--- config.mk ---
export PLATFORM = asap7
export DESIGN_NAME = pc_fetch_unit
export DESIGN_NICKNAME = d
export VERILOG_FILES = /design/src/rtl/pc_fetch_unit_pkg.sv /design/src/rtl/fetch_timeout_counter.sv /design/src/rtl/pc_fetch_unit.sv
export SDC_FILE = /design/constraint.sdc
export NUM_CORES = 1
export LEC_CHECK = 0
export BUFFER_PORTS_ARGS = -buffer_cell BUFx2_ASAP7_75t_R
export CORE_MARGIN = 1
export CORE_UTILIZATION = 35
export CORNER = BC
export DETAILED_ROUTE_END_ITERATION = 10
export PLACE_DENSITY = 0.76
export SLEW_MARGIN = 25
export SYNTH_ARGS = -nofsm -noshare
export SYNTH_HDL_FRONTEND = slang
export SYNTH_HIERARCHICAL = 1
export SYNTH_MINIMUM_KEEP_SIZE = 0
export SYNTH_SLANG_ARGS = --single-unit
--- constraint.sdc ---
# times in ps, capacitances in fF
create_clock -name clock -period 211 [get_ports clock]
set_clock_uncertainty 20 [all_clocks]
set_input_delay 10.55 -clock clock [delete_from_list [all_inputs] [get_ports clock]]
set_output_delay 10.55 -clock clock [all_outputs]
set_load 1 [all_outputs]
--- src/rtl/pc_fetch_unit_pkg.sv ---
// Shared definitions for the PC fetch unit: FSM encoding and parameter defaults.
package pc_fetch_unit_pkg;

   localparam int          LARGURA_PAD    = 32;
   localparam logic [31:0] PC_INICIAL_PAD = 32'h0000_0000;

   typedef enum logic [2:0] {
      OCIOSO = 3'd0,
      BUSCA  = 3'd1,
      PRONTO = 3'd2,
      PARADO = 3'd3,
      ERRO   = 3'd4
   } estado_t;

endpackage

--- src/rtl/fetch_timeout_counter.sv ---
// Counts fetch cycles spent waiting for mem_ack; flags the cycle in which the count reaches TIMEOUT.
module fetch_timeout_counter #(
   parameter int TIMEOUT = 15
) (
   input  logic clock,
   input  logic reset,
   input  logic clear_i,
   input  logic enable_i,
   output logic expired_o
);

   localparam logic [3:0] LIMITE = 4'(TIMEOUT - 1);

   logic [3:0] cont_q, cont_d;

   always_comb begin
      cont_d = cont_q;
      if (clear_i)
         cont_d = '0;
      else if (enable_i)
         cont_d = cont_q + 4'd1;
   end

   // Expiry is flagged in the cycle whose increment makes the count equal TIMEOUT,
   // so a fetch gets exactly TIMEOUT request cycles before giving up.
   assign expired_o = enable_i && !clear_i && (cont_q == LIMITE);

   always_ff @(posedge clock or negedge reset) begin
      if (!reset)
         cont_q <= '0;
      else
         cont_q <= cont_d;
   end

endmodule

--- src/rtl/pc_fetch_unit.sv ---
// Program counter register plus instruction fetch over a req/ack memory handshake.
module pc_fetch_unit
   import pc_fetch_unit_pkg::*;
#(
   parameter int                 LARGURA    = LARGURA_PAD,
   parameter logic [LARGURA-1:0] PC_INICIAL = LARGURA'(PC_INICIAL_PAD),
   parameter int                 TIMEOUT    = 15
) (
   input  logic               clock,
   input  logic               reset,
   input  logic               iniciar,
   input  logic [LARGURA-1:0] proximo_pc,
   input  logic               avancar,
   input  logic               halt,
   output logic               mem_req,
   output logic [LARGURA-1:0] mem_endereco,
   input  logic               mem_ack,
   input  logic [LARGURA-1:0] mem_dado,
   output logic [LARGURA-1:0] pc,
   output logic [LARGURA-1:0] instrucao,
   output logic               instrucao_valida,
   output logic               parado,
   output logic               erro_timeout
);

   estado_t            estado_q, estado_d;
   logic [LARGURA-1:0] pc_q, pc_d;
   logic [LARGURA-1:0] instr_q, instr_d;
   logic               expirou;
   logic               em_busca;

   assign em_busca = (estado_q == BUSCA);

   fetch_timeout_counter #(
      .TIMEOUT(TIMEOUT)
   ) u_timeout (
      .clock    (clock),
      .reset    (reset),
      .clear_i  (!em_busca || mem_ack),
      .enable_i (em_busca && !mem_ack),
      .expired_o(expirou)
   );

   always_comb begin
      estado_d = estado_q;
      pc_d     = pc_q;
      instr_d  = instr_q;
      case (estado_q)
         OCIOSO: if (iniciar) estado_d = BUSCA;
         BUSCA: begin
            // A late ack in the expiry cycle still wins over the timeout.
            if (mem_ack) begin
               instr_d  = mem_dado;
               estado_d = PRONTO;
            end else if (expirou) begin
               estado_d = ERRO;
            end
         end
         PRONTO: begin
            if (avancar) begin
               pc_d     = proximo_pc;
               estado_d = halt ? PARADO : BUSCA;
            end
         end
         PARADO: if (iniciar) estado_d = BUSCA;
         ERRO:   estado_d = ERRO;
         default: estado_d = OCIOSO;
      endcase
   end

   always_ff @(posedge clock or negedge reset) begin
      if (!reset) begin
         estado_q <= OCIOSO;
         pc_q     <= PC_INICIAL;
         instr_q  <= '0;
      end else begin
         estado_q <= estado_d;
         pc_q     <= pc_d;
         instr_q  <= instr_d;
      end
   end

   // Status outputs are state decodes, so they fall with the async reset immediately.
   assign mem_req          = em_busca;
   assign mem_endereco     = pc_q;
   assign pc               = pc_q;
   assign instrucao        = instr_q;
   assign instrucao_valida = (estado_q == PRONTO);
   assign parado           = (estado_q == PARADO);
   assign erro_timeout     = (estado_q == ERRO);

endmodule

* After elaboration in Yosys (flattened, before gate mapping)
Cells that the tools add are included.
** Operators by class
- Reduce and logical (&&, ||, !) cells :: 13
- Multiply operators :: 0
- Muxes and demuxes :: 8
- Bitwise logic cells :: 0
- Div/mod/pow operators :: 0
- $add $sub $neg :: 1
- Shift-type cells :: 0
- Equality and inequality tests :: 8
- Order comparisons :: 0
** Operators with widths (count)
- two-way mux 3 bit :: 4
- one-hot mux 3 bit (4 select lines) :: 1
- two-way mux 4 bit :: 2
- == test 3 x 2 -> 1 bit, second input constant :: 2
- adder 4 x 1 -> 4 bit, second input constant :: 1
- == test 4 bit, second input constant :: 1
- AND reduction 2 bit :: 2
- == test 3 x 1 -> 1 bit, second input constant :: 1
- == test 3 bit, second input constant :: 1
- logical AND 1 bit :: 3
- zero test 1 bit :: 3
- zero test 3 bit :: 1
- != test 3 bit, second input constant :: 1
- AND reduction 3 bit :: 1
- two-way mux 2 bit :: 1
- != test 2 x 1 -> 1 bit, second input constant :: 1
- != test 2 bit, second input constant :: 1
- nonzero test 2 bit :: 1
- OR reduction 2 bit :: 1
- logical OR 1 bit :: 1
** Storage, ports and cells
- Bits of input ports :: 70
- Memories :: 0
- Flip-flop bits (word level) :: 71
- Bits in writable memories :: 0
- Memory bits (read-only) :: 0
- Logic and storage cells :: 34
- Bits in latches :: 0
- Output and inout bits :: 100

* Longest topological paths before layout
Gate-level depths: netlist of run 1.
- Depth in word-level cells :: 9
- Depth in mapped cells :: 9
- Mapped depth without buffers :: 9

* Cells and area by module
The synthesis of run 1 kept the hierarchy.
** By module, submodules not included
- pc_fetch_unit :: instances 1, seq. area each 25.398 µm², cells each 330, area each 46.233 µm²
- fetch_timeout_counter :: instances 1, seq. area each 1.516 µm², cells each 25, area each 3.295 µm²

* Least setup slack after synthesis of run 1
OpenSTA, ideal clock, no wires.
- Kind :: register to register
- Start :: register estado_q[0]
- End :: register estado_q[0]
- Cell stages (with the launch flop) :: 10
- Path slack :: -22.7 ps
- Path buffers :: 0
- Setup time :: 14.9 ps
- Period minus slack after synthesis :: 233.7 ps
- Data required time :: 176.1 ps
- Arrival time :: 198.8 ps
- Cell sequence :: DFFASRHQNx1 > INVx4 > AND3x1 > AND2x2 > INVx1 > NOR2x1 > AND3x1 > OA211x2 > NOR2x1 > AND3x1
** Between the ends
- Word-level cells in the longest chain between the ends :: 8
- Elaborated cells between the ends (all ways) :: 17
- Classes of those cells :: eq/ne: 7; mux: 1; reduce/logical: 9
** Ends and longest elaborated chain
- from (decl) :: line pc_fetch_unit.sv:26 : estado_t estado_q, estado_d;
- from (signal assigned) :: line pc_fetch_unit.sv:77 : estado_q <= estado_d;
- == test 3 x 1 -> 1 bit * :: line pc_fetch_unit.sv:32 : assign em_busca = (estado_q == BUSCA);
- via mem_req :: line pc_fetch_unit.sv:15 : output logic mem_req,
- zero test 1 bit :: line pc_fetch_unit.sv:39 : .clear_i (!em_busca || mem_ack),
- logical OR 1 bit :: line pc_fetch_unit.sv:39
- zero test 1 bit :: line fetch_timeout_counter.sv:26 : assign expired_o = enable_i && !clear_i && (cont_q == LIMITE);
- logical AND 1 bit * (2 in a row) :: line fetch_timeout_counter.sv:26
- via expirou :: line pc_fetch_unit.sv:29 : logic expirou;
- != test 3 bit (no line) *
- AND reduction 3 bit (no line) *
Mark *: on every way through the listed nets, which the timed path passes. The rest lies on a longest branch.
A chain may end at the register's enable or synchronous reset.

* Worst setup path after layout of run 1
- Start :: register estado_q[0]
- End :: register estado_q[0]
** Between the ends
- Word-level cells in the longest chain between the ends :: 8
- Elaborated cells between the ends (all ways) :: 17
- Classes of those cells :: eq/ne: 7; mux: 1; reduce/logical: 9
** Ends and longest elaborated chain (line)
- == test 3 x 1 -> 1 bit * :: pc_fetch_unit.sv:32
- zero test 1 bit :: pc_fetch_unit.sv:39
- logical OR 1 bit :: pc_fetch_unit.sv:39
- zero test 1 bit :: fetch_timeout_counter.sv:26
- logical AND 1 bit * (2 in a row) :: fetch_timeout_counter.sv:26
- via expirou :: pc_fetch_unit.sv:29
- != test 3 bit (no line) *
- AND reduction 3 bit (no line) *
Marks and branches as above.

==> results.txt, run 1 <==
----------------------------------------------------
[Global route]
  Via count of the first global-routing pass ... roughly 4,400
  First-pass GRT wire length ... about 2.0 mm
  Maximum number of pins on one net before global-route repair ... 32
  GR Util All Layers ... under 10%
  Overflow left after global routing ... 0

[Die]
  I/O pins ... 170
  Die Wd ... ~14 microns
  Area of the core ... around 140 sq um
  Effective utilization at floorplan ... between 30 and 40%
  Die outline height ... ~14 microns
  Die footprint ... approximately 190 sq um
  Total number of placement rows ... 43

[Placement]
  Post-place instance area ... 64.79 sq um
  Gp weighted congestion ... 0.5693
  Worst setup slack after placement ... around 4.7 ps
  HPWL after detailed placement ... roughly 840 microns
  Number of I/O port buffers ... roughly 170

[Clocking]
  Latest clock arrival within the worst-skew pair ... about 46 ps
  Number of buffers between clock root and the deepest sink ... 2
  Max H-tree Level ... 3
  Clock sink count ... between 70 and 80
  CTS tree ... done
  CTS buffer count ... 9
  Root buf cell ... BUFx4_ASAP7_75t_R
  Clock slew at reported path FFs ... between 15 and 20 ps

[Synthesis]
  Synthesized netlist cell count ... ~360
  Register bit count reported by yosys ... 71
  Mean area per synthesized cell ... ~0.14 sq um
  Seq/Total Area, Yosys ... 54.34%
  Synth unique cells ... 22
  Synthesized area ... between 40 and 50 sq um
  Syn. warnings ... 33

[STA]
  Transition time of the tightest slew-check pin ... 102.0 ps
  Fin. Hold Viols ... 2
  Min Hold Slack ... -0.5381 ps
  Max transition margin ... about two thirds
  Aggregate negative setup slack ... 0 ps
  Final setup slack of the worst path ... ~1.9 ps
  Crit share post-route ... between 90% and 100%
  Setup repair after global routing missed its margin ... yes
  Maximum achievable frequency ... approximately 4800 MHz
  Count of pins over their slew limit ... 0
  Post-layout minimum cycle time ... between 200 and 250 ps
  Setup-violating endpoint count in the final report ... 0

[Worst setup path]
  RR Startpoint ... estado_q[0]$_DFFE_PN0P_
  Data arrival time of the critical path ... about 220 ps
  Data required time at the worst endpoint ... roughly 230 ps
  Longest individual stage delay on the worst path ... ~52 ps
  Register-to-register setup slack ... 2 ps
  Critical-path cell list ... INVx4 > AND3x1 > AND2x4 > INVx2 > NOR2x1 > AND3x1 > OA211x2 > NOR2x1 > AND3x1
  Max Fanout on Critical Path ... 4
  Critical path type ... flip-flop to flip-flop
  Critical register-to-register path endpoint ... estado_q[0]$_DFFE_PN0P_
  Count of cells along the worst register-to-register path ... 9
  Cell seen most often among critical-path stages ... AND3x1_ASAP7_75t_R
  Number of stages on the worst setup path ... 9
  Critical path origin ... estado_q[0]$_DFFE_PN0P_
  Capture point of the worst path ... estado_q[0]$_DFFE_PN0P_
  Gate family responsible for the most delay along the worst path ... simple AND/OR/NAND/NOR gates
  Slowest-stage cell, CP ... DFFASRHQNx1_ASAP7_75t_R
  Number of buffer and inverter instances along the worst setup path ... 2
  Crit path capture type ... flip-flop
  Nature of the critical path startpoint ... flip-flop

[Finish]
  Fraction of layout instances using a drive strength above 1 ... between 60% and 70%
  Finished Core Util ... between 60% and 70%
  Total number of nets in the final design ... between 900 and 1,000
  Layout Cell Area excl Fill ... approximately 87 sq um
  Antenna diodes ... 0
  Area grow syn2layout ... 75.18%

[Drt]
  Count of vias placed by the detailed router ... a little over 5,000
  Drt first pass iters ... 4
  Post-detailed-routing wire length ... between 1.5 and 2 mm
  Starting DRT DRC Count ... 101
  Post-DR vias/cell ... about 5.5
  Average wire per standard cell ... ~1.7 microns
  Remaining routing DRC violations ... 0
  Post-route antenna net violation count ... 0

[Power and ir drop]
  Power density normalized to cell area ... about 35,000 nW/um^2
  Total power after layout ... approximately 3.0 mW
  Maximum resistive drop on vdd ... about 11,000 uV
  Static power due to leakage ... between 40 and 50 nW

[Status]
  Result of the run ... finished with violations
  Failing checks ... negative hold slack

[Worst hold path]
  Min-delay worst type ... input port to asynchronous set/reset pin

[Flow run]
  Max-cap viol count ... 0

----------------------------------------------------
logic make-up after synthesis:
family | synth area share, %
buf+inv | 15.63
simple gates | 15.93
compound gates | 13.60
flops | 54.34
other cells | 0.1766
xor+xnor | 0.3238
metal layers:
layer	global-route usage, %	vias up	routed length (microns)
M7	0	-	0
M6	0	0	0
M5	3.703	2	84
M4	2.852	97	154
M3	16.06	424	840
M2	15.56	2694	487
M1	-	1957	-
report_power, final:
group	internal, mW	leakage (nW)	total, mW	switching [mW]
Clock	0.237	1.69	0.414	0.176
Combinational	0.914	31.9	1.59	0.674
Sequential	0.831	8.11	1.02	0.189
metrics by stage:
| stage | cells | hold WS, ps |
|---|---|---|
| 2_1_floorplan | 424 | -26.35 |
| 3_3_place_gp | 649 | 5.370 |
| 3_5_place_dp | 649 | 5.616 |
| 4_1_cts | 798 | -42.96 |
| 5_1_grt | 938 | 0.5009 |
| 6_report | 938 | -0.5381 |
worst min path at each step:
| stage | from | slack, ps | to | cells past startpoint |
|---|---|---|---|---|
| 6_report | reset | -0.5 | instrucao[6]$_DFFE_PN0P_ | 5 |
| 5_1_grt | proximo_pc[6] | 0.5 | mem_endereco[6]$_DFFE_PN0P_ | 6 |
| 4_1_cts | mem_dado[19] | -43 | instrucao[19]$_DFFE_PN0P_ | 2 |
| 3_5_place_dp | proximo_pc[10] | 6 | mem_endereco[10]$_DFFE_PN0P_ | 2 |
| 3_3_place_gp | proximo_pc[10] | 5 | mem_endereco[10]$_DFFE_PN0P_ | 2 |
| 2_1_floorplan | reset | -26 | estado_q[0]$_DFFE_PN0P_ | 0 |
worst register-to-register path: stages (launching register included):
cell	delay [ps]
DFFASRHQNx1_ASAP7_75t_R	52
INVx4_ASAP7_75t_R	7
AND3x1_ASAP7_75t_R	16
AND2x4_ASAP7_75t_R	17
INVx2_ASAP7_75t_R	9
NOR2x1_ASAP7_75t_R	10
AND3x1_ASAP7_75t_R	16
OA211x2_ASAP7_75t_R	24
NOR2x1_ASAP7_75t_R	8
AND3x1_ASAP7_75t_R	19
synth_stat cells:
| master | count | share of area (%) |
|---|---|---|
| DFFASRHQNx1_ASAP7_75t_R | 71 | 54 |
| INVx1_ASAP7_75t_R | 71 | 6.3 |
| NOR2x1_ASAP7_75t_R | 68 | 12 |
| AO21x1_ASAP7_75t_R | 39 | 6.9 |
| BUFx2_ASAP7_75t_R | 32 | 4.7 |
| AO21x2_ASAP7_75t_R | 30 | 6.2 |
| AND3x1_ASAP7_75t_R | 10 | 1.8 |
| BUFx3_ASAP7_75t_R | 6 | 1.1 |
| BUFx6f_ASAP7_75t_R | 5 | 1.5 |
| BUFx12f_ASAP7_75t_R | 3 | 1.6 |
| INVx2_ASAP7_75t_R | 3 | 0.35 |
| AND2x2_ASAP7_75t_R | 2 | 0.35 |
| AND4x1_ASAP7_75t_R | 2 | 0.41 |
| AND5x1_ASAP7_75t_R | 2 | 0.47 |
| NAND2x1_ASAP7_75t_R | 2 | 0.35 |
| OR3x1_ASAP7_75t_R | 2 | 0.35 |
| TIEHIx1_ASAP7_75t_R | 2 | 0.18 |
| AO221x1_ASAP7_75t_R | 1 | 0.29 |
| INVx4_ASAP7_75t_R | 1 | 0.18 |
| OA211x2_ASAP7_75t_R | 1 | 0.24 |
| OR4x1_ASAP7_75t_R | 1 | 0.21 |
| XNOR2x2_ASAP7_75t_R | 1 | 0.32 |
layout make-up:
class / instances / area (sq um)
clock buffer: 14 / 1.925
clock inverter: 1 / 0.07290
fill: 567 / 50.53
inverter: 75 / 3.383
multi-input combinational: 161 / 14.87
sequential: 71 / 26.91
tap: 86 / 2.508
tie: 71 / 3.106
timing repair buffer: 459 / 33.99
what timing repair did:
action                     4_1_cts  5_1_grt
setup endpoints to repair        0        1
hold buffers                   134      140
resized for setup                0        0
hold endpoints to repair       100      100
setup buffers                    0        0
registers in the layout, indices dropped and copies added, names as in the netlist:
| signal | flops |
|---|---|
| u_timeout/cont_q | 4 |
| mem_endereco | 32 |
| instrucao | 32 |
| estado_q | 3 |
cell usage in the layout, fill, tap and decap left out, drive strengths merged, types with 2 or more instances in the layout:
cell type  instances
BUF              473
INV               76
DFFASRHQN         71
TIEHI             71
AO21              69
NOR2              68
AND3              10
AND4               2
OR3                2
NAND2              2
AND5               2
AND2               2
No activity file was read; power rests on OpenSTA's default activity.
==> run 2, diff against run 1 <==
- SETUP_SLACK_MARGIN: unset -> 10.0
==> results.txt, run 2 (synthesized netlist as in run 1, its figures left out) <==
----------------------------------------------------
[Status]
  Result of the run ... completed

[Die]
  Die Wd ... 13.90 microns (unchanged)
  Effective utilization at floorplan ... 36.07% (unchanged)
  Total number of placement rows ... 43 (unchanged)
  Die outline height ... 13.90 microns (unchanged)
  I/O pins ... 170 (unchanged)
  Die footprint ... 193.1 sq um (unchanged)
  Area of the core ... 137.3 sq um (unchanged)

[Placement]
  Placed Cells incl. Taps ... 650 (+0.15%)
  Post-place instance area ... 64.88 sq um (+0.14%)
  HPWL after detailed placement ... 875.6 microns (+4.1%)
  Number of I/O port buffers ... 169 (unchanged)
  Gp weighted congestion ... 0.5625 (-1.2%)
  Worst setup slack after placement ... 5.785 ps (+1.069 ps)

[STA]
  Transition time of the tightest slew-check pin ... 65.49 ps (-36.54 ps)
  Post-layout minimum cycle time ... 206.0 ps (-3.112 ps)
  Final setup slack of the worst path ... 4.968 ps (+3.112 ps)
  Min Hold Slack ... 1.973 ps (+2.511 ps)
  Setup-violating endpoint count in the final report ... 0 (unchanged)
  Max transition margin ... 79.53% (+11 points)
  Setup repair after global routing missed its margin ... yes
  Count of pins over their slew limit ... 0 (unchanged)
  Maximum achievable frequency ... 4854 MHz (+1.5%)
  Fin. Hold Viols ... 0 (-2)
  Crit share post-route ... 97.65% (-1.5 points)

[Clocking]
  Root buf cell ... BUFx4_ASAP7_75t_R
  CTS buffer count ... 9 (unchanged)
  CTS tree ... done
  Clock sink count ... 71 (unchanged)
  Clock slew at reported path FFs ... 18 ps (about the same)
  Number of buffers between clock root and the deepest sink ... 2 (unchanged)
  Max H-tree Level ... 3 (unchanged)
  Latest clock arrival within the worst-skew pair ... 47 ps (about the same)

[Global route]
  Maximum number of pins on one net before global-route repair ... 28 (-13%)
  First-pass GRT wire length ... 2.028 mm (+3.7%)
  GR Util All Layers ... 8.118% (+0.35 points)
  Overflow left after global routing ... 0 (unchanged)
  Via count of the first global-routing pass ... 4,445 (+1.5%)

[Finish]
  Antenna diodes ... 0 (unchanged)
  Fill cell count ... 541 (-4.6%)
  Total number of nets in the final design ... 926 (+0.87%)
  Area grow syn2layout ... 79.81%
  Fraction of layout instances using a drive strength above 1 ... 62.72% (+2.3 points)
  Commonest cells after routing, fill and taps aside ... 441 x BUFx2_ASAP7_75t_R, 71 x DFFASRHQNx1_ASAP7_75t_R, 71 x TIEHIx1_ASAP7_75t_R
  Layout Cell Area excl Fill ... 89.05 sq um (+2.6%)
  Non-filler instance count after layout ... 947 (+0.96%)
  Most frequent standard cell in the layout excluding fill and tap cells ... BUFx2_ASAP7_75t_R

[Drt]
  M3 routed wirelength ... 821 microns (-2.3%)
  Starting DRT DRC Count ... 145 (+44%)
  Post-DR vias/cell ... 5.497 (-0.34%)
  Count of vias placed by the detailed router ... 5,206 (+0.62%)
  Average wire per standard cell ... 1.660 microns (-0.63%)
  M4 wirelength from detailed routing ... 166 microns (+7.8%)
  Remaining routing DRC violations ... 0 (unchanged)
  Drt first pass iters ... 4 (unchanged)
  M2 layer wirelength in the final routing ... 488 microns (+0.21%)
  Post-detailed-routing wire length ... 1.572 mm (+0.32%)
  Post-route antenna net violation count ... 0 (unchanged)

[Worst setup path]
  Nature of the critical path startpoint ... flip-flop
  Data required time at the worst endpoint ... 226 ps (about the same)
  Crit path capture type ... flip-flop
  Register-to-register setup slack ... 5 ps (+3 ps)
  Max Fanout on Critical Path ... 3 (-1)
  Critical register-to-register path endpoint ... estado_q[0]$_DFFE_PN0P_
  RR Startpoint ... estado_q[0]$_DFFE_PN0P_
  Data arrival time of the critical path ... 222 ps (-2 ps)
  Critical path origin ... estado_q[0]$_DFFE_PN0P_
  Count of cells along the worst register-to-register path ... 9 (unchanged)
  Critical path type ... flip-flop to flip-flop

[Worst hold path]
  Hold worst-path end ... instrucao[0]$_DFFE_PN0P_
  Number of cells on the worst hold path ... 6
  Min-delay worst type ... input port to flip-flop
  Hold Crit Start ... mem_dado[0]

[Flow run]
  Max-cap viol count ... 0 (unchanged)

[Power and ir drop]
  Power share of the clock group ... 13.7% (about the same)
  Switching share of total power ... 35.34% (+0.94 points)
  Static power due to leakage ... 44.18 nW (+6.0%)
  Internal ... 1.941 mW (-2.1%)
  Power density normalized to cell area ... 33,720 nW/um^2 (-3.2%)
  Net switching component of the power ... 1.061 mW (+2.1%)
  Portion of total power attributed to combinational logic ... 51.7% (-0.9 points)
  Sequential share of power ... 34.6% (+0.8 points)
  Maximum resistive drop on vdd ... 11,300 uV (+2.1%)

----------------------------------------------------
## run 2: cell count changes in the layout (fill, tap and decap cells not counted), moves of 2 or more
cell                previous run  this run
BUFx4f_ASAP7_75t_R             0         2
INVx3_ASAP7_75t_R              1         3
INVx2_ASAP7_75t_R              4         1
NOR2x2_ASAP7_75t_R             0        15
BUFx2_ASAP7_75t_R            444       441
NOR2x1_ASAP7_75t_R            68        53
BUFx6f_ASAP7_75t_R             5         9
INVx4_ASAP7_75t_R              1         4
BUFx3_ASAP7_75t_R             11        14
## run 2: how the worst max path moves through the flow
stage / to / slack (ps) / cells past startpoint
floorplan: estado_q[0]$_DFFE_PN0P_ / -11 / 9
global placement: estado_q[0]$_DFFE_PN0P_ / 9 / 9
detailed placement: estado_q[0]$_DFFE_PN0P_ / 6 / 9
CTS: estado_q[0]$_DFFE_PN0P_ / 6 / 9
global route: estado_q[0]$_DFFE_PN0P_ / -0.1 / 9
finish: estado_q[0]$_DFFE_PN0P_ / 5 / 9
## run 2: what timing repair did
action,4_1_cts,5_1_grt
setup endpoints to repair,3,41
endpoints found under the hold margin,140,69
setup buffers,3,3
gates resized for setup,5,31
gates cloned,0,1
hold buffers,135,139
pin swaps,4,13
## run 2: worst max-delay path, stage by stage, from the launching register on
cell	delay (ps)
DFFASRHQNx1_ASAP7_75t_R	52
INVx4_ASAP7_75t_R	7
AND3x4_ASAP7_75t_R	21
AND2x4_ASAP7_75t_R	16
INVx4_ASAP7_75t_R	6
NOR2x2_ASAP7_75t_R	7
AND3x1_ASAP7_75t_R	15
OA211x2_ASAP7_75t_R	23
NOR2x1_ASAP7_75t_R	8
AND3x1_ASAP7_75t_R	18
## run 2: power by group through the flow
stage | Combinational (mW) | Clock, mW | Sequential (mW)
after CTS | 1.39 | 0.415 | 1.01
after global routing | 1.62 | 0.432 | 1.05
after floorplan | 0.934 | 0 | 1.01
final | 1.55 | 0.410 | 1.04
after detailed placement | 1.31 | 0 | 1.02
after global placement | 1.29 | 0 | 1.02
## run 2: layout make-up
type	instances	area, sq um	area share [%]
repair buffers	467	35.18	39.51
clock buffers	13	1.793	2.014
well taps	86	2.508	2.816
multi-input cells	161	15.86	17.81
tie cells	71	3.106	3.487
inverters	75	3.441	3.864
clock inverters	3	0.2479	0.2783
flip-flops and latches	71	26.91	30.22
## run 2: layer usage
metal | global-route usage [%] | share of wire, %
M5 | 4.088 | 6.0
M2 | 15.88 | 31
M7 | 0 | 0
M3 | 16.61 | 52
M4 | 3.385 | 11
M6 | 0 | 0
## run 2: stage by stage
| step | setup TNS, ps | power [mW] | utilization (%) |
|---|---|---|---|
| after floorplan | -11.30 | 1.947 | - |
| after detailed placement | 0 | 2.330 | 47.26 |
| after CTS | 0 | 2.816 | 56.27 |
| after global placement | 0 | 2.310 | 47.26 |
| after global routing | -0.1258 | 3.102 | 64.86 |
| final | 0 | 3.003 | 64.86 |
==> run 3, diff against run 2 <==
- CELL_PAD_IN_SITES_DETAIL_PLACEMENT: unset -> 0
- CELL_PAD_IN_SITES_GLOBAL_PLACEMENT: unset -> 1
- CORE_UTILIZATION: 35 -> 34
- PLACE_DENSITY: 0.76 -> 0.9
==> results.txt, run 3 (synthesized netlist as in run 1, its figures left out) <==
----------------------------------------------------
[Worst setup path]
  Longest individual stage delay on the worst path ... 52 ps (about the same)
  Crit path capture type ... flip-flop
  Max Fanout on Critical Path ... 4 (+1)
  Data arrival time of the critical path ... 218 ps (-3 ps)
  Slowest-stage cell, CP ... DFFASRHQNx1_ASAP7_75t_R
  Critical-path cell list ... INVx4 > AND3x1 > AND2x4 > INVx3 > NOR2x1 > AND3x1 > OA211x2 > NOR2x1 > AND3x1
  Critical path type ... flip-flop to flip-flop
  Cell seen most often among critical-path stages ... AND3x1_ASAP7_75t_R
  Nature of the critical path startpoint ... flip-flop
  Data required time at the worst endpoint ... 226 ps (about the same)

[STA]
  Setup repair after global routing missed its margin ... yes
  Post-layout minimum cycle time ... 202.9 ps (-3.090 ps)
  Maximum achievable frequency ... 4928 MHz (+1.5%)
  Fin. Hold Viols ... 0 (unchanged)
  Setup-violating endpoint count in the final report ... 0 (unchanged)
  Crit share post-route ... 96.18% (-1.5 points)
  Final setup slack of the worst path ... 8.058 ps (+3.090 ps)
  Max transition margin ... 76.38% (-3.2 points)
  Transition time of the tightest slew-check pin ... 75.58 ps (+10.09 ps)
  Count of pins over their slew limit ... 0 (unchanged)

[Finish]
  Fraction of layout instances using a drive strength above 1 ... 60.58% (-2.1 points)
  Combined area of the multi-input logic cells ... 14.87 sq um (-6.2%)
  Fill cell count ... 623 (+15%)
  Commonest cells after routing, fill and taps aside ... 445 x BUFx2_ASAP7_75t_R, 71 x DFFASRHQNx1_ASAP7_75t_R, 71 x TIEHIx1_ASAP7_75t_R
  Area grow syn2layout ... 75.83%
  Non-filler instance count after layout ... 943 (-0.42%)
  Total number of nets in the final design ... 920 (-0.65%)
  Most frequent standard cell in the layout excluding fill and tap cells ... BUFx2_ASAP7_75t_R
  Antenna diodes ... 0 (unchanged)
  Area of all sequential standard cells ... 26.91 sq um (unchanged)

[Clocking]
  Post-CTS Setup Inserts ... 0 (-3)
  Number of buffers between clock root and the deepest sink ... 2 (unchanged)
  Clock sink count ... 71 (unchanged)
  CTS tree ... done
  Clock slew at reported path FFs ... 18 ps (about the same)
  Max H-tree Level ... 3 (unchanged)
  Latest clock arrival within the worst-skew pair ... 47 ps (about the same)
  CTS buffer count ... 9 (unchanged)
  Root buf cell ... BUFx4_ASAP7_75t_R

[Placement]
  HPWL after detailed placement ... 812.2 microns (-7.2%)
  Worst setup slack after placement ... 10.52 ps (+4.734 ps)
  Number of I/O port buffers ... 169 (unchanged)
  Placed Cells incl. Taps ... 649 (-0.15%)
  Gp weighted congestion ... 0.5384 (-4.3%)

[Power and ir drop]
  Portion of total power attributed to combinational logic ... 51.6% (about the same)
  Power share of the clock group ... 12.4% (-1.3 points)
  Sequential share of power ... 35.9% (+1.3 points)
  Maximum resistive drop on vdd ... 6296 uV (-44%)
  Internal ... 1.827 mW (-5.9%)
  Switching share of total power ... 35.36% (about the same)
  Net switching component of the power ... 0.9992 mW (-5.8%)
  Power density normalized to cell area ... 32,450 nW/um^2 (-3.8%)
  Static power due to leakage ... 41.92 nW (-5.1%)

[Global route]
  Via count of the first global-routing pass ... 4,359 (-1.9%)
  First-pass GRT wire length ... 1.882 mm (-7.2%)
  Overflow left after global routing ... 0 (unchanged)
  GR Util All Layers ... 7.317% (-0.80 points)
  Maximum number of pins on one net before global-route repair ... 72 (+160%)

[Drt]
  Post-DR vias/cell ... 5.314 (-3.3%)
  M4 wirelength from detailed routing ... 167 microns (+0.60%)
  M2 layer wirelength in the final routing ... 471 microns (-3.5%)
  Starting DRT DRC Count ... 82 (-43%)
  M3 routed wirelength ... 732 microns (-11%)
  Remaining routing DRC violations ... 0 (unchanged)
  Post-detailed-routing wire length ... 1.444 mm (-8.1%)
  Drt first pass iters ... 3 (-1)
  Post-route antenna net violation count ... 0 (unchanged)
  Average wire per standard cell ... 1.531 microns (-7.8%)
  Count of vias placed by the detailed router ... 5,011 (-3.7%)

[Flow run]
  Max-cap viol count ... 0 (unchanged)

[Worst hold path]
  Min-delay worst type ... input port to flip-flop

[Die]
  Die Wd ... 14.07 microns (+1.3%)
  Die footprint ... 197.9 sq um (+2.5%)
  I/O pins ... 170 (unchanged)
  Die outline height ... 14.07 microns (+1.3%)
  Effective utilization at floorplan ... 34.62% (-1.5 points)
  Total number of placement rows ... 44 (+2.3%)
  Area of the core ... 143.1 sq um (+4.2%)

[Status]
  Result of the run ... completed

----------------------------------------------------
[run 3: changes by cell type in the layout (fill, tap and decap cells not counted), moves of 2 or more]
| cell | previous run | this run |
|---|---|---|
| INVx2_ASAP7_75t_R | 1 | 3 |
| BUFx12_ASAP7_75t_R | 3 | 1 |
| BUFx2_ASAP7_75t_R | 441 | 445 |
| NOR2x1_ASAP7_75t_R | 53 | 68 |
| BUFx16f_ASAP7_75t_R | 0 | 2 |
| BUFx4f_ASAP7_75t_R | 2 | 0 |
| BUFx3_ASAP7_75t_R | 14 | 10 |
| BUFx6f_ASAP7_75t_R | 9 | 4 |
| INVx4_ASAP7_75t_R | 4 | 1 |
| INVx3_ASAP7_75t_R | 3 | 6 |
| NOR2x2_ASAP7_75t_R | 15 | 0 |
[run 3: per-stage QoR]
stage	power (mW)	instance area [sq um]	hold slack [ps]	util [%]	setup TNS, ps
6_report	2.826	87.09	3.059	60.87	0
5_1_grt	2.935	87.09	0.3064	60.87	0
4_1_cts	2.737	76.11	-26.76	53.20	0
3_5_place_dp	2.322	64.56	5.601	45.13	0
3_3_place_gp	2.306	64.56	5.407	45.13	0
2_1_floorplan	1.947	52.62	-26.35	-	-11.30
[run 3: routing by layer]
metal	vias up	GRT usage, %
M4	92	3.501
M1	1962	-
M2	2564	14.29
M6	0	0
M7	-	0
M5	2	3.316
M3	391	14.84
[run 3: cell type report]
| cell class | count | share of cell area, % |
|---|---|---|
| clock buffer | 11 | 1.524 |
| clock inverter | 5 | 0.4186 |
| inverter | 75 | 3.901 |
| multi-input combinational | 161 | 17.08 |
| sequential | 71 | 30.91 |
| tap | 88 | 2.947 |
| tie | 71 | 3.566 |
| timing repair buffer | 461 | 39.66 |
[run 3: repair_timing]
item | in CTS | in global routing
gates cloned | 0 | 0
gates resized for setup | 1 | 2
endpoints found under the hold margin | 142 | 87
pin swaps | 4 | 0
hold buffers | 135 | 141
setup endpoints to repair | 3 | 12
[run 3: power groups by stage]
stage,combinational [mW],sequential [mW],clock [mW]
finish,1.46,1.02,0.351
global route,1.53,1.03,0.375
detailed placement,1.30,1.02,0
floorplan,0.934,1.01,0
global placement,1.28,1.02,0
CTS,1.36,1.01,0.358
[run 3: worst max-delay path, delay by kind of cell, from the launching register on]
family,cells,cell delay [ps]
AOI/OAI and AO/OA,1,23
buffers and inverters,2,12
DFF,1,52
and+or+nand+nor,6,83
[run 3: final timing paths]
path | slack (ps) | depth (start not counted) | startpoint | endpoint
worst max-delay path | 8 | 9 | estado_q[0]$_DFFE_PN0P_ | estado_q[0]$_DFFE_PN0P_
worst min-delay path | 3 | 6 | proximo_pc[23] | mem_endereco[23]$_DFFE_PN0P_
worst max register to register | 8 | 9 | estado_q[0]$_DFFE_PN0P_ | estado_q[0]$_DFFE_PN0P_
worst min register to register | 33 | 2 | mem_endereco[2]$_DFFE_PN0P_ | mem_endereco[2]$_DFFE_PN0P_
max in group asynchronous | 76 | 8 | reset | mem_endereco[25]$_DFFE_PN0P_
min in group asynchronous | 7 | 6 | reset | instrucao[6]$_DFFE_PN0P_
